[src/rtl/rv_pkg.sv]
// Shared RV32IM decode helpers for the pipeline hazard controller.
// Holds opcode constants, the hazard cause encoding, the MD sequencer state
// type and small decode functions used by the hazard and MD logic.
package rv_pkg;

  localparam logic [6:0] LUI           = 7'b0110111;
  localparam logic [6:0] AUIPC         = 7'b0010111;
  localparam logic [6:0] JAL           = 7'b1101111;
  localparam logic [6:0] JALR          = 7'b1100111;
  localparam logic [6:0] BRANCH        = 7'b1100011;
  localparam logic [6:0] LOAD          = 7'b0000011;
  localparam logic [6:0] STORE         = 7'b0100011;
  localparam logic [6:0] IMM           = 7'b0010011;
  localparam logic [6:0] REG           = 7'b0110011;
  localparam logic [6:0] FUNCT7_MULDIV = 7'b0000001;

  typedef enum logic [2:0] {
    CauseNone    = 3'd0,
    CauseMd      = 3'd1,
    CauseLoadUse = 3'd2,
    CauseWToD    = 3'd3,
    CauseMToD    = 3'd4
  } hazard_cause_e;

  typedef enum logic {
    StIdle  = 1'b0,
    StMdRun = 1'b1
  } md_state_e;

  function automatic logic uses_rs1(input logic [6:0] opcode);
    case (opcode)
      JALR, BRANCH, LOAD, STORE, IMM, REG: uses_rs1 = 1'b1;
      default:                             uses_rs1 = 1'b0;
    endcase
  endfunction

  function automatic logic uses_rs2(input logic [6:0] opcode);
    case (opcode)
      BRANCH, STORE, REG: uses_rs2 = 1'b1;
      default:            uses_rs2 = 1'b0;
    endcase
  endfunction

  function automatic logic writes_rd(input logic [6:0] opcode);
    case (opcode)
      LUI, AUIPC, JAL, JALR, LOAD, IMM, REG: writes_rd = 1'b1;
      default:                               writes_rd = 1'b0;
    endcase
  endfunction

  function automatic logic is_md(input logic [6:0] opcode, input logic [6:0] funct7);
    is_md = (opcode == REG) && (funct7 == FUNCT7_MULDIV);
  endfunction

endpackage

[src/rtl/md_seq.sv]
// Multiply/divide X-stage occupancy sequencer.
// Ports: clk, rst_n (async active-low); insn_x instruction in X; flush kills X;
// hold_x freezes X (combinational, raised in the cycle the MD op arrives);
// md_busy is high while the sequencer is in its run state.
module md_seq
  import rv_pkg::*;
#(
  parameter int unsigned MD_LAT = 4
) (
  input  logic        clk,
  input  logic        rst_n,
  input  logic [31:0] insn_x,
  input  logic        flush,
  output logic        hold_x,
  output logic        md_busy
);

  localparam int unsigned CntW    = (MD_LAT > 1) ? $clog2(MD_LAT) : 1;
  localparam int          LoadVal = (MD_LAT > 1) ? int'(MD_LAT) - 2 : 0;
  localparam logic [CntW-1:0] CntLoad = CntW'(LoadVal);

  md_state_e       state_q;
  logic [CntW-1:0] cnt_q;
  logic            md_start;

  // The arrival cycle counts as the first held cycle, so the run state only
  // needs MD_LAT-2 further held cycles before the release cycle.
  assign md_start = (state_q == StIdle) && is_md(insn_x[6:0], insn_x[31:25]) &&
                    (MD_LAT > 1) && !flush;
  assign hold_x   = md_start || ((state_q == StMdRun) && (cnt_q != '0) && !flush);
  assign md_busy  = (state_q == StMdRun);

  always_ff @(posedge clk or negedge rst_n) begin
    if (!rst_n) begin
      state_q <= StIdle;
      cnt_q   <= '0;
    end else if (flush) begin
      state_q <= StIdle;
      cnt_q   <= '0;
    end else begin
      unique case (state_q)
        StIdle: begin
          if (md_start) begin
            state_q <= StMdRun;
            cnt_q   <= CntLoad;
          end
        end
        StMdRun: begin
          if (cnt_q == '0) begin
            state_q <= StIdle;
          end else begin
            cnt_q <= cnt_q - CntW'(1);
          end
        end
        default: begin
          state_q <= StIdle;
          cnt_q   <= '0;
        end
      endcase
    end
  end

  logic unused_insn_x;
  assign unused_insn_x = ^insn_x[24:7];

endmodule

[src/rtl/pipeline_hazard_ctrl.sv]
// Hazard and stall controller for the five-stage RV32IM pipeline.
// Ports: clk, rst_n (async active-low); insn_d/x/m/w stage instructions;
// flush X-stage redirect; cnt_clr clears stall_cnt; insn_x_sel (0 = bubble
// into X); reg_W_disable freezes PC and D; hold_x freezes X; md_busy MD run;
// hazard_cause encoded stall reason; stall_cnt saturating stalled-cycle count.
module pipeline_hazard_ctrl
  import rv_pkg::*;
#(
  parameter int unsigned MD_LAT        = 4,
  parameter bit          W_TO_D_BYPASS = 1'b0,
  parameter bit          M_TO_D_BYPASS = 1'b0,
  parameter int unsigned CNT_W         = 32
) (
  input  logic             clk,
  input  logic             rst_n,
  input  logic [31:0]      insn_d,
  input  logic [31:0]      insn_x,
  input  logic [31:0]      insn_m,
  input  logic [31:0]      insn_w,
  input  logic             flush,
  input  logic             cnt_clr,
  output logic             insn_x_sel,
  output logic             reg_W_disable,
  output logic             hold_x,
  output logic             md_busy,
  output logic [2:0]       hazard_cause,
  output logic [CNT_W-1:0] stall_cnt
);

  logic [6:0] op_d;
  logic [4:0] rs1_d, rs2_d, rd_x, rd_m, rd_w;
  logic       d_rs1, d_rs2, d_rs2_lu;
  logic       lu_hit, w_hit, m_hit;
  hazard_cause_e   cause;
  logic [CNT_W-1:0] stall_cnt_q;

  md_seq #(
    .MD_LAT(MD_LAT)
  ) u_md_seq (
    .clk    (clk),
    .rst_n  (rst_n),
    .insn_x (insn_x),
    .flush  (flush),
    .hold_x (hold_x),
    .md_busy(md_busy)
  );

  assign op_d  = insn_d[6:0];
  assign rs1_d = insn_d[19:15];
  assign rs2_d = insn_d[24:20];
  assign rd_x  = insn_x[11:7];
  assign rd_m  = insn_m[11:7];
  assign rd_w  = insn_w[11:7];

  assign d_rs1    = uses_rs1(op_d);
  assign d_rs2    = uses_rs2(op_d);
  // A store's rs2 is forwarded in M, so it never waits on a load in X.
  assign d_rs2_lu = (op_d == BRANCH) || (op_d == REG);

  assign lu_hit = (insn_x[6:0] == LOAD) && (rd_x != 5'd0) &&
                  ((d_rs1 && (rs1_d == rd_x)) || (d_rs2_lu && (rs2_d == rd_x)));

  assign w_hit = !W_TO_D_BYPASS && writes_rd(insn_w[6:0]) && (rd_w != 5'd0) &&
                 ((d_rs1 && (rs1_d == rd_w)) || (d_rs2 && (rs2_d == rd_w)));

  // JALR reads its target in D, so any M-stage writer stalls it.
  assign m_hit = !M_TO_D_BYPASS && writes_rd(insn_m[6:0]) && (rd_m != 5'd0) &&
                 ((op_d == JALR) || ((op_d == STORE) && (rs2_d == rd_m)));

  always_comb begin
    insn_x_sel    = 1'b1;
    reg_W_disable = 1'b0;
    cause         = CauseNone;
    if (flush) begin
      cause = CauseNone;
    end else if (hold_x) begin
      reg_W_disable = 1'b1;
      cause         = CauseMd;
    end else if (lu_hit) begin
      insn_x_sel    = 1'b0;
      reg_W_disable = 1'b1;
      cause         = CauseLoadUse;
    end else if (w_hit) begin
      insn_x_sel    = 1'b0;
      reg_W_disable = 1'b1;
      cause         = CauseWToD;
    end else if (m_hit) begin
      insn_x_sel    = 1'b0;
      reg_W_disable = 1'b1;
      cause         = CauseMToD;
    end
  end

  assign hazard_cause = cause;

  always_ff @(posedge clk or negedge rst_n) begin
    if (!rst_n) begin
      stall_cnt_q <= '0;
    end else if (cnt_clr) begin
      stall_cnt_q <= '0;
    end else if (reg_W_disable && (stall_cnt_q != '1)) begin
      stall_cnt_q <= stall_cnt_q + CNT_W'(1);
    end
  end

  assign stall_cnt = stall_cnt_q;

  logic unused_insn;
  assign unused_insn = ^{insn_d[31:25], insn_d[14:7], insn_x[31:12],
                         insn_m[31:12], insn_w[31:12]};

endmodule

[config.mk]
export PLATFORM = asap7
export DESIGN_NAME = pipeline_hazard_ctrl
export DESIGN_NICKNAME = d
export VERILOG_FILES = /design/src/rtl/rv_pkg.sv /design/src/rtl/md_seq.sv /design/src/rtl/pipeline_hazard_ctrl.sv
export SDC_FILE = /design/constraint.sdc
export NUM_CORES = 1
export LEC_CHECK = 0
export BUFFER_PORTS_ARGS = -buffer_cell BUFx3_ASAP7_75t_R
export CORE_MARGIN = 2.5
export CORE_UTILIZATION = 48
export CORNER = BC
export DETAILED_ROUTE_END_ITERATION = 6
export PLACE_DENSITY = 0.91
export SETUP_SLACK_MARGIN = 40.0
export SLEW_MARGIN = 5
export SYNTH_ARGS = -nofsm -noshare
export SYNTH_HDL_FRONTEND = slang
export SYNTH_SLANG_ARGS = --single-unit
export TNS_END_PERCENT = 5
[constraint.sdc]
# times in ps, capacitances in fF
create_clock -name clk -period 348 [get_ports clk]
set_input_delay 69.6 -clock clk [delete_from_list [all_inputs] [get_ports clk]]
set_output_delay 69.6 -clock clk [all_outputs]
set_load 0.5 [all_outputs]
==> run summary, run 1 <==
The tools report the via count of the first global-routing pass as 3556. TritonCTS built the clock tree. The average via count per standard cell is 6.80.

Total vias in the final route: 3680. The capture point of the worst path is reg_W_disable. The fraction of final layout cells sized beyond drive strength 1 is 0.349, and the total buffers and inverters traversed by the critical path is 3. The tools report the startpoint of the worst-slack reg-to-reg timing path as stall_cnt[0]. The tools report the final RePlAce weighted congestion as 0.552. The count of buffers added on input and output ports is 102. CTS placed an instance of BUFx2_ASAP7_75t_R at the clock tree root.

The tools report the number of fill cells in the layout as 449. The async set-or-reset flop fraction in the synthesized netlist was 1.00. In the final layout, flip-flops and latches occupy 13.3 sq um.

The floorplan step defined a die boundary enclosing 208 sq um. Endpoint required time on the critical path: 278 ps. The total of flip-flops plus latches after synthesis is 35, and the flop-to-flop setup slack is 49 ps. Tracing the worst setup path back leads to its startpoint at u_md_seq.md_busy.

The number of detailed-route iterations in the first pass came out at 4. Entering global routing, the biggest net connects 52 pins. The combinational fraction of design power is 0.290, and the internal cell power is 169 uW.

Walking the worst path, the cells encountered are INVx1, OR4x1, OR4x1, AND2x2, INVx2, OR4x1, AND2x2, BUFx3. The total congestion overflow after global routing was 0. The synthesized instance count is 341, and the max-slew violation count is 0.

Based on the critical path, the design can be clocked at up to 3310 MHz. Static leakage power: 31.7 nW. The y dimension of the die came out at 14.4 um. The net switching fraction of the power works out to 0.332.

The tools report the effective utilization at floorplan as 0.498. The average footprint of a synthesized cell is 0.125 sq um, and the H-tree depth reported by CTS is 2. In the synthesized netlist the dominant register cell turns out to be DFFASRHQNx1_ASAP7_75t_R. After synthesis, the cell types taking the most area are DFFASRHQNx1_ASAP7_75t_R (31%), XNOR2x2_ASAP7_75t_R (6.8%), AO21x1_ASAP7_75t_R (6.6%). The later pin in the worst-skew pair is clocked with a latency of 39 ps.

The run gives 1.73 mV as the worst IR drop on VDD. The instance count on the critical path was 8. The run gives 0 as the remaining routing DRC violations. Sorting the synthesized cells by how often they occur yields INVx1_ASAP7_75t_R (49), DFFASRHQNx1_ASAP7_75t_R (35), AO21x1_ASAP7_75t_R (32). The top-area cell type share of the netlist area was 0.311; the footprint of the multi-input gates was 26.1 sq um. The first global-routing pass estimated 1770 um of wire. Grouping stages by cell kind, the critical path spends the most delay in simple AND/OR/NAND/NOR gates.

For this design, the CTS-stage hold fixing added 0 buffers. In this run the cell area of the synthesized design comes to 42.7 sq um. The proportion of power drawn by flip-flops and latches is 0.318, and the signed area change from the synthesized netlist to the final layout is 28.8%.

Buffers inserted during clock tree synthesis total 5. For the placeable core region, the log shows 85.8 sq um. The most common cell in the synthesized netlist is INVx1_ASAP7_75t_R. The standard cell with the maximum stage delay on the critical path was DFFASRHQNx1_ASAP7_75t_R. At the pin with the least slew margin, the transition time is 137 ps.

The number of antenna repair diodes was 0. The run finished with clean final reports. On the final layout, the worst clock skew is 3.73 ps.

For the post-detailed-route count of antenna-violating nets, the log shows 0. Detailed placement finished with a half-perimeter wire length of 972 um. The clock passes through at most 2 buffers. The most numerous cell type found on the critical path is OR4x1_ASAP7_75t_R. For this design the top-level I/O count stands at 171.

The floorplan has 34 rows. In this run the worst hold path is classified as in2async. The run gives 233 ps as the arrival time of the worst setup path. The capture instance of the worst register-to-register path is stall_cnt[15]. The run gives 254 uW as the overall power. Setup repair after global routing could not meet its margin everywhere. Wires add up to 1150 um. The count of cells in the finished layout, fillers not included, comes to 541. The maximum fanout along the worst path is 5, and the clock network power share is 0.392. The count of synthesis-stage warnings from yosys came out at 1.

The worst setup path is launched from a register. The worst path in the final design needs a cycle of 303 ps, including I/O delays and setup. The average wire per standard cell is 2.12 um, and the ratio of final minimum period to clock period is 0.869. Dividing total power by cell area gives a power density of 4620 nW/um^2. The worst setup path category is reg2out. For the switching power, the log shows 84.2 uW. The fraction of the yosys area taken by sequential cells was 0.311.

The clock drives 35 sinks. The relative slew slack is 0.572, and the number of distinct library cells after synthesis is 32. For this run, the post-layout net count is 604. In the final timing run, aggregate negative setup slack is 0 ps. Summed over all instances, the cell type with the most area after synthesis is DFFASRHQNx1_ASAP7_75t_R. After the first detailed-routing iteration, the DRC count stood at 92.

For the number of max-cap violations, the log shows 0. The count of cells along the worst register-to-register path came out at 7. The clock-pin slew of the registers on the worst-case setup and hold paths works out to 24 ps. The number of hold violations in the final report was 0; the maximum single-stage delay on the critical path was 46 ps. The total global-route track usage came out at 0.0644.

The floorplan step set the die width to 14.4 um. In this run, placement finished with an instance count of 533. Setup violations remaining at the end of the flow were counted as 0.

The worst setup path is captured at an output pin.
[layout by cell type (no fill, tap or decap), drive strengths merged, types with 8 or more instances in the layout]
master	n
AOI21	8
XNOR2	18
NOR2	21
OR4	15
AO21	32
AND3	31
DFFASRHQN	35
OR5	8
BUF	112
NAND2	23
INV	49
AND4	18
OR3	14
TIEHI	35
[metrics by stage]
stage	setup WS, ps	util	hold WS, ps	instance area, sq um
detailed placement	42.5	0.631	42.4	54.1
global placement	43.5	0.631	41.6	54.1
floorplan	40.9	-	40.3	44.2
finish	45.4	0.641	32.6	55.0
CTS	45.6	0.641	38.6	54.9
global route	39.6	0.641	32.8	55.0
[per-layer routing]
layer | GRT usage | routed length (um)
M7 | 0 | 0
M6 | 0 | 0
M5 | 0.0248 | 67
M4 | 0.0451 | 180
M3 | 0.138 | 578
M2 | 0.106 | 322
[timing repair]
action / 4_1_cts / 5_1_grt
setup buffers: 0 / 0
cloned: 0 / 0
endpoints found under the setup margin: 1 / 4
resized for setup: 1 / 1
[worst reg2reg max path, stage delays in order, from the launching register on]
cell	delay, ps
DFFASRHQNx1_ASAP7_75t_R	53
OR5x1_ASAP7_75t_R	42
OR4x2_ASAP7_75t_R	46
OR3x1_ASAP7_75t_R	33
OR3x2_ASAP7_75t_R	44
AND5x1_ASAP7_75t_R	34
AO21x1_ASAP7_75t_R	17
OA211x2_ASAP7_75t_R	25
[worst min-delay path by stage]
| stage | cells past startpoint | to | slack, ps |
|---|---|---|---|
| after floorplan | 1 | stall_cnt[23] | 40 |
| after global placement | 1 | stall_cnt[23] | 42 |
| after detailed placement | 1 | stall_cnt[23] | 42 |
| after CTS | 1 | stall_cnt[5] | 39 |
| after global routing | 1 | stall_cnt[5] | 33 |
| final | 1 | stall_cnt[6] | 33 |
[power groups by stage]
stage	Clock, mW	Sequential [mW]	Combinational [mW]
final	0.0995	0.0806	0.0736
after global routing	0.102	0.0806	0.0764
after CTS	0.0984	0.0806	0.0734
after detailed placement	0	0.0834	0.0734
after global placement	0	0.0834	0.0722
after floorplan	0	0.0834	0.0399
[flip-flops by register name, summed over array words and instances (netlist names)]
name and cells:
u_md_seq.cnt_q 2, u_md_seq.md_busy 1, stall_cnt 32
[cells by family after synthesis]
family	after synthesis	share of synthesized area
AOI/OAI and AO/OA	60	0.161
xor gates and xnor gates	25	0.0940
buffers and inverters	63	0.0776
DFF	35	0.311
other	1	0.00102
and+or+nand+nor	157	0.356
[final cells by class]
class | instances | area share
Timing Repair Buffer | 104 | 0.167
Sequential cell | 35 | 0.241
Tie cell | 35 | 0.0279
Multi-Input combinational cell | 242 | 0.474
Inverter | 49 | 0.0393
Clock buffer | 8 | 0.0143
Tap cell | 68 | 0.0361
No activity file was read; power rests on OpenSTA's default activity.
==> run 2: changes to the inputs <==
- ABC_AREA: not set -> 1
- CORE_UTILIZATION: 48 -> 35
- PLACE_DENSITY: 0.91 -> 0.7
==> run 2 against run 1 <==
- first-iteration DRC count shrank 51%
- sequential share of layout area shrank 4.4 points
- flip-flop and latch count did not move
- cell count grew 23%
- die area rose by 45%
- critical path depth is 3 higher
- non-clock buffer count rose by 11
- clock skew shrank 0.69 ps
==> run summary, run 2 <==
The run finished with clean final reports. The logs give 1090 um (was 972 um) for the total half-perimeter wirelength after legalization and detailed placement and 65.8 sq um (was 54.1 sq um) for the placed cell area. The post-route setup TNS was 0 ps (unchanged); the arrival time of the worst setup path was 227 ps (was 233 ps).

The flip-flop count of the largest register after layout was 32 (unchanged); the post-detailed-route count of antenna-violating nets was 0 (unchanged). The power density over the cells was 4150 nW/um^2 (was 4620 nW/um^2); the quantity of I/O buffers inserted on ports was 102 (unchanged). The combinational fraction of design power is 0.308 (was 0.290). The most common cell in the netlist is INVx1_ASAP7_75t_R (unchanged). The signed area change from the synthesized netlist to the final layout works out to 25.3% (was 28.8%). The total clock buffers created by CTS came out at 5 (unchanged). For the remaining routing DRC violations, the log shows 0 (unchanged). Y dimension of the die: 17.4 um (was 14.4 um). The async set-or-reset flop fraction in the synthesized netlist was 1.00 (unchanged). Most common library cell in the layout ignoring fill and taps: BUFx3_ASAP7_75t_R (unchanged). The total of flip-flops plus latches after synthesis was 35 (unchanged). The run gives 651 (was 533) as the instance count after placement with tap cells included.

The summed area of non-filler cells in the final layout is 67.2 sq um (was 55.0 sq um). The die extent in x was 17.4 um (was 14.4 um). Ratio of final minimum period to clock period: 0.853 (was 0.869).

The run gives 0 (unchanged) as the final count of negative-setup-slack endpoints. The number of hold violations in the final report is 0 (unchanged). The tools report the type of destination of the critical path as an output pin (unchanged).

The run gives 302 sq um (was 208 sq um) as the die area. The average via count per standard cell is 5.99 (was 6.80). The setup skew after layout was 3.04 ps (was 3.73 ps); the first-iteration detailed-routing DRC count was 45 (was 92). The count of cells along the worst register-to-register path is 12 (was 7).

The total routed wirelength came out at 1260 um (was 1150 um). Static leakage power: 40.4 nW (was 31.7 nW). The clock-pin slew of the registers on the worst-case setup and hold paths is 17 ps (was 24 ps). The maximum fanout along the worst path is 3 (was 5), and the number of max-cap violations is 0 (unchanged). The row count was 45 (was 34). The average wire per standard cell is 1.90 um (was 2.12 um). The fraction of the yosys area taken by sequential cells was 0.247 (was 0.311); the final RePlAce weighted congestion was 0.550 (was 0.552). Relative slew slack: 0.715 (was 0.572).

The total global-route track usage was 0.0509 (was 0.0644); the top-area cell type share of the netlist area was 0.247 (was 0.311). For the total vias in the final route, the log shows 3982 (was 3680). Commonest cells post-synth: INVx1_ASAP7_75t_R (61), NAND2x1_ASAP7_75t_R (58), NOR2x1_ASAP7_75t_R (49) (was INVx1_ASAP7_75t_R (49), DFFASRHQNx1_ASAP7_75t_R (35), AO21x1_ASAP7_75t_R (32)). Setup repair after global routing left no endpoint under its margin. The startpoint of the worst-slack reg-to-reg timing path was stall_cnt[4] (was stall_cnt[0]).

Net switching fraction of the power: 0.338 (was 0.332). Cell accounting for the most synthesized area: DFFASRHQNx1_ASAP7_75t_R (unchanged). Top flip-flop cell by instance count after synthesis: DFFASRHQNx1_ASAP7_75t_R (unchanged).

For the cell area after synthesis, the log shows 53.6 sq um (was 42.7 sq um). TritonCTS built the clock tree. The switching power is 94.2 uW (was 84.2 uW). The logs give 171 (unchanged) for the count of boundary I/O pins and 51.0 ps (was 45.4 ps) for the setup slack after layout. Most used cells in the layout excluding fill and tap cells: BUFx3_ASAP7_75t_R (115), INVx1_ASAP7_75t_R (61), NAND2x1_ASAP7_75t_R (58), NOR2x1_ASAP7_75t_R (49) (was BUFx3_ASAP7_75t_R (103), INVx1_ASAP7_75t_R (48), DFFASRHQNx1_ASAP7_75t_R (35), TIEHIx1_ASAP7_75t_R (35), AO21x1_ASAP7_75t_R (32)).

The run gives 0 (unchanged) as the number of hold buffers added after cts. The tools report the via count of the first global-routing pass as 3919 (was 3556). The tools report the maximum clock insertion buffer count as 2 (unchanged).

The total congestion overflow after global routing is 0 (unchanged). The capture instance of the worst register-to-register path is stall_cnt[18] (was stall_cnt[15]). Cells taking the most area after synthesis: DFFASRHQNx1_ASAP7_75t_R (25%), NAND2x1_ASAP7_75t_R (9.5%), NOR2x1_ASAP7_75t_R (8.0%) (was DFFASRHQNx1_ASAP7_75t_R (31%), XNOR2x2_ASAP7_75t_R (6.8%), AO21x1_ASAP7_75t_R (6.6%)).

For the placeable core region, the log shows 150 sq um (was 85.8 sq um). For the proportion of power drawn by flip-flops and latches, the log shows 0.291 (was 0.318). The endpoint required time on the critical path came out at 278 ps (about the same).

The count of synthesis-stage warnings from yosys is 1 (unchanged), and the number of detailed-route iterations in the first pass is 3 (was 4). The number of cells in the finished layout apart from fillers is 665 (was 541), and the pre-CTS setup slack is 27.4 ps (was 42.5 ps). The tools report the flop-to-flop setup slack as 56 ps (was 49 ps). The tools report the maximum achievable frequency as 3370 MHz (was 3310 MHz). Worst setup path category: in2out (was reg2out).

The number of distinct library cells after synthesis is 36 (was 32). The run gives 0.401 (was 0.392) as the clock network power share. The logs give 706 (was 604) for the layout net count and 2000 um (was 1770 um) for the wire length of the first global-routing pass. The logs give 0.358 (was 0.498) for the effective utilization at floorplan and 42 ps (was 39 ps) for the worst-skew pair later-pin latency. The transition time of the tightest slew-check pin came out at 91.1 ps (was 137 ps). The tools report the maximum number of pins on one net before global-route repair as 36 (was 52).

For the internal cell power, the log shows 185 uW (was 169 uW). The synthesized instance count is 427 (was 341), and the max-slew violation count is 0 (unchanged). The run gives 1.67 mV (was 1.73 mV) as the worst IR drop on VDD.

The H-tree depth reported by CTS is 2 (unchanged). The clock sink count is 35 (unchanged), and the shortest clock period the worst path allows after layout is 297 ps (was 303 ps). For the number of resized instances in the post-cts repair step, the log shows 0 (was 1).

Number of antenna repair diodes: 0 (unchanged). The class of the worst hold path was in2async (unchanged). The tools report the startpoint class of the critical path as an input port (was a register). The average footprint of a synthesized cell is 0.126 sq um (was 0.125 sq um), and the fraction of final layout cells sized beyond drive strength 1 is 0.386 (was 0.349). CTS root buffer: BUFx4_ASAP7_75t_R (was BUFx2_ASAP7_75t_R).
-- run 2: cell count changes after synthesis, sizes merged, moves of 13 or more --
cell   change
NOR2      +31
OR3       -13
NAND2     +59
AOI21     +16
AO21      -23
AND4      -16
INV       +18
OAI21     +25
-- run 2: kinds of logic (layout without fill, tap and decap cells) --
kind of cell	count (synthesis)	in the layout	share of synthesized area
other	1	35	0.000816
AOI/OAI and AO/OA	73	73	0.152
DFF	35	35	0.247
buffers and inverters	76	190	0.0843
and+or+nand+nor	210	210	0.420
xor gates and xnor gates	32	32	0.0957
-- run 2: area by class of cell --
cell class,count,area (sq um)
flip-flops and latches,35,13.3
fillers,746,82.4
inverters,67,3.03
multi-input cells,315,35.8
tie cells,35,1.53
repair buffers,115,10.1
clock buffers,8,0.889
well taps,90,2.62
-- run 2: per-layer routing --
| layer | global-route usage | vias up | share of wire | wire length, um |
|---|---|---|---|---|
| M7 | 0 | - | 0 | 0 |
| M6 | 0 | 0 | 0 | 0 |
| M5 | 0.0145 | 0 | 0.046 | 58 |
| M4 | 0.0366 | 45 | 0.16 | 205 |
| M3 | 0.100 | 230 | 0.46 | 579 |
| M2 | 0.0973 | 2110 | 0.33 | 417 |
| M1 | - | 1597 | - | - |
-- run 2: through the flow --
stage	util	power (mW)	hold WS, ps
6_report	0.449	0.279	32.4
5_1_grt	0.449	0.288	33.7
4_1_cts	0.446	0.282	37.8
3_5_place_dp	0.440	0.170	39.6
3_3_place_gp	0.440	0.169	37.8
2_1_floorplan	-	0.138	36.9
-- run 2: what timing repair did --
item	CTS	global route
cloned	0	0
endpoints found under the setup margin	10	26
setup buffers	1	5
pin swaps	1	1
-- run 2: power by group through the flow --
stage / Sequential [mW] / Clock (mW) / Combinational, mW
2_1_floorplan: 0.0835 / 0 / 0.0544
3_3_place_gp: 0.0835 / 0 / 0.0853
3_5_place_dp: 0.0835 / 0 / 0.0864
4_1_cts: 0.0811 / 0.114 / 0.0864
5_1_grt: 0.0810 / 0.117 / 0.0898
6_report: 0.0811 / 0.112 / 0.0860
-- run 2: worst max path at each step --
stage / to / depth (start not counted) / slack (ps) / from
2_1_floorplan: reg_W_disable / 9 / 47 / insn_d[1]
3_3_place_gp: reg_W_disable / 11 / 30 / insn_d[4]
3_5_place_dp: reg_W_disable / 11 / 27 / insn_d[4]
4_1_cts: stall_cnt[18] / 12 / 35 / stall_cnt[0]
5_1_grt: insn_x_sel / 11 / 40 / insn_d[1]
6_report: insn_x_sel / 11 / 51 / insn_d[1]
-- run 2: worst max-delay path, cell delays in order --
cell and delay [ps]:
BUFx3_ASAP7_75t_R 10, NAND2x1_ASAP7_75t_R 14, NOR3x1_ASAP7_75t_R 18, INVx1_ASAP7_75t_R 16, AOI21x1_ASAP7_75t_R 16, AOI21x1_ASAP7_75t_R 16
NOR2x1_ASAP7_75t_R 14, NOR2x1_ASAP7_75t_R 16, NOR2x1_ASAP7_75t_R 14, NOR2x1_ASAP7_75t_R 9, BUFx3_ASAP7_75t_R 13
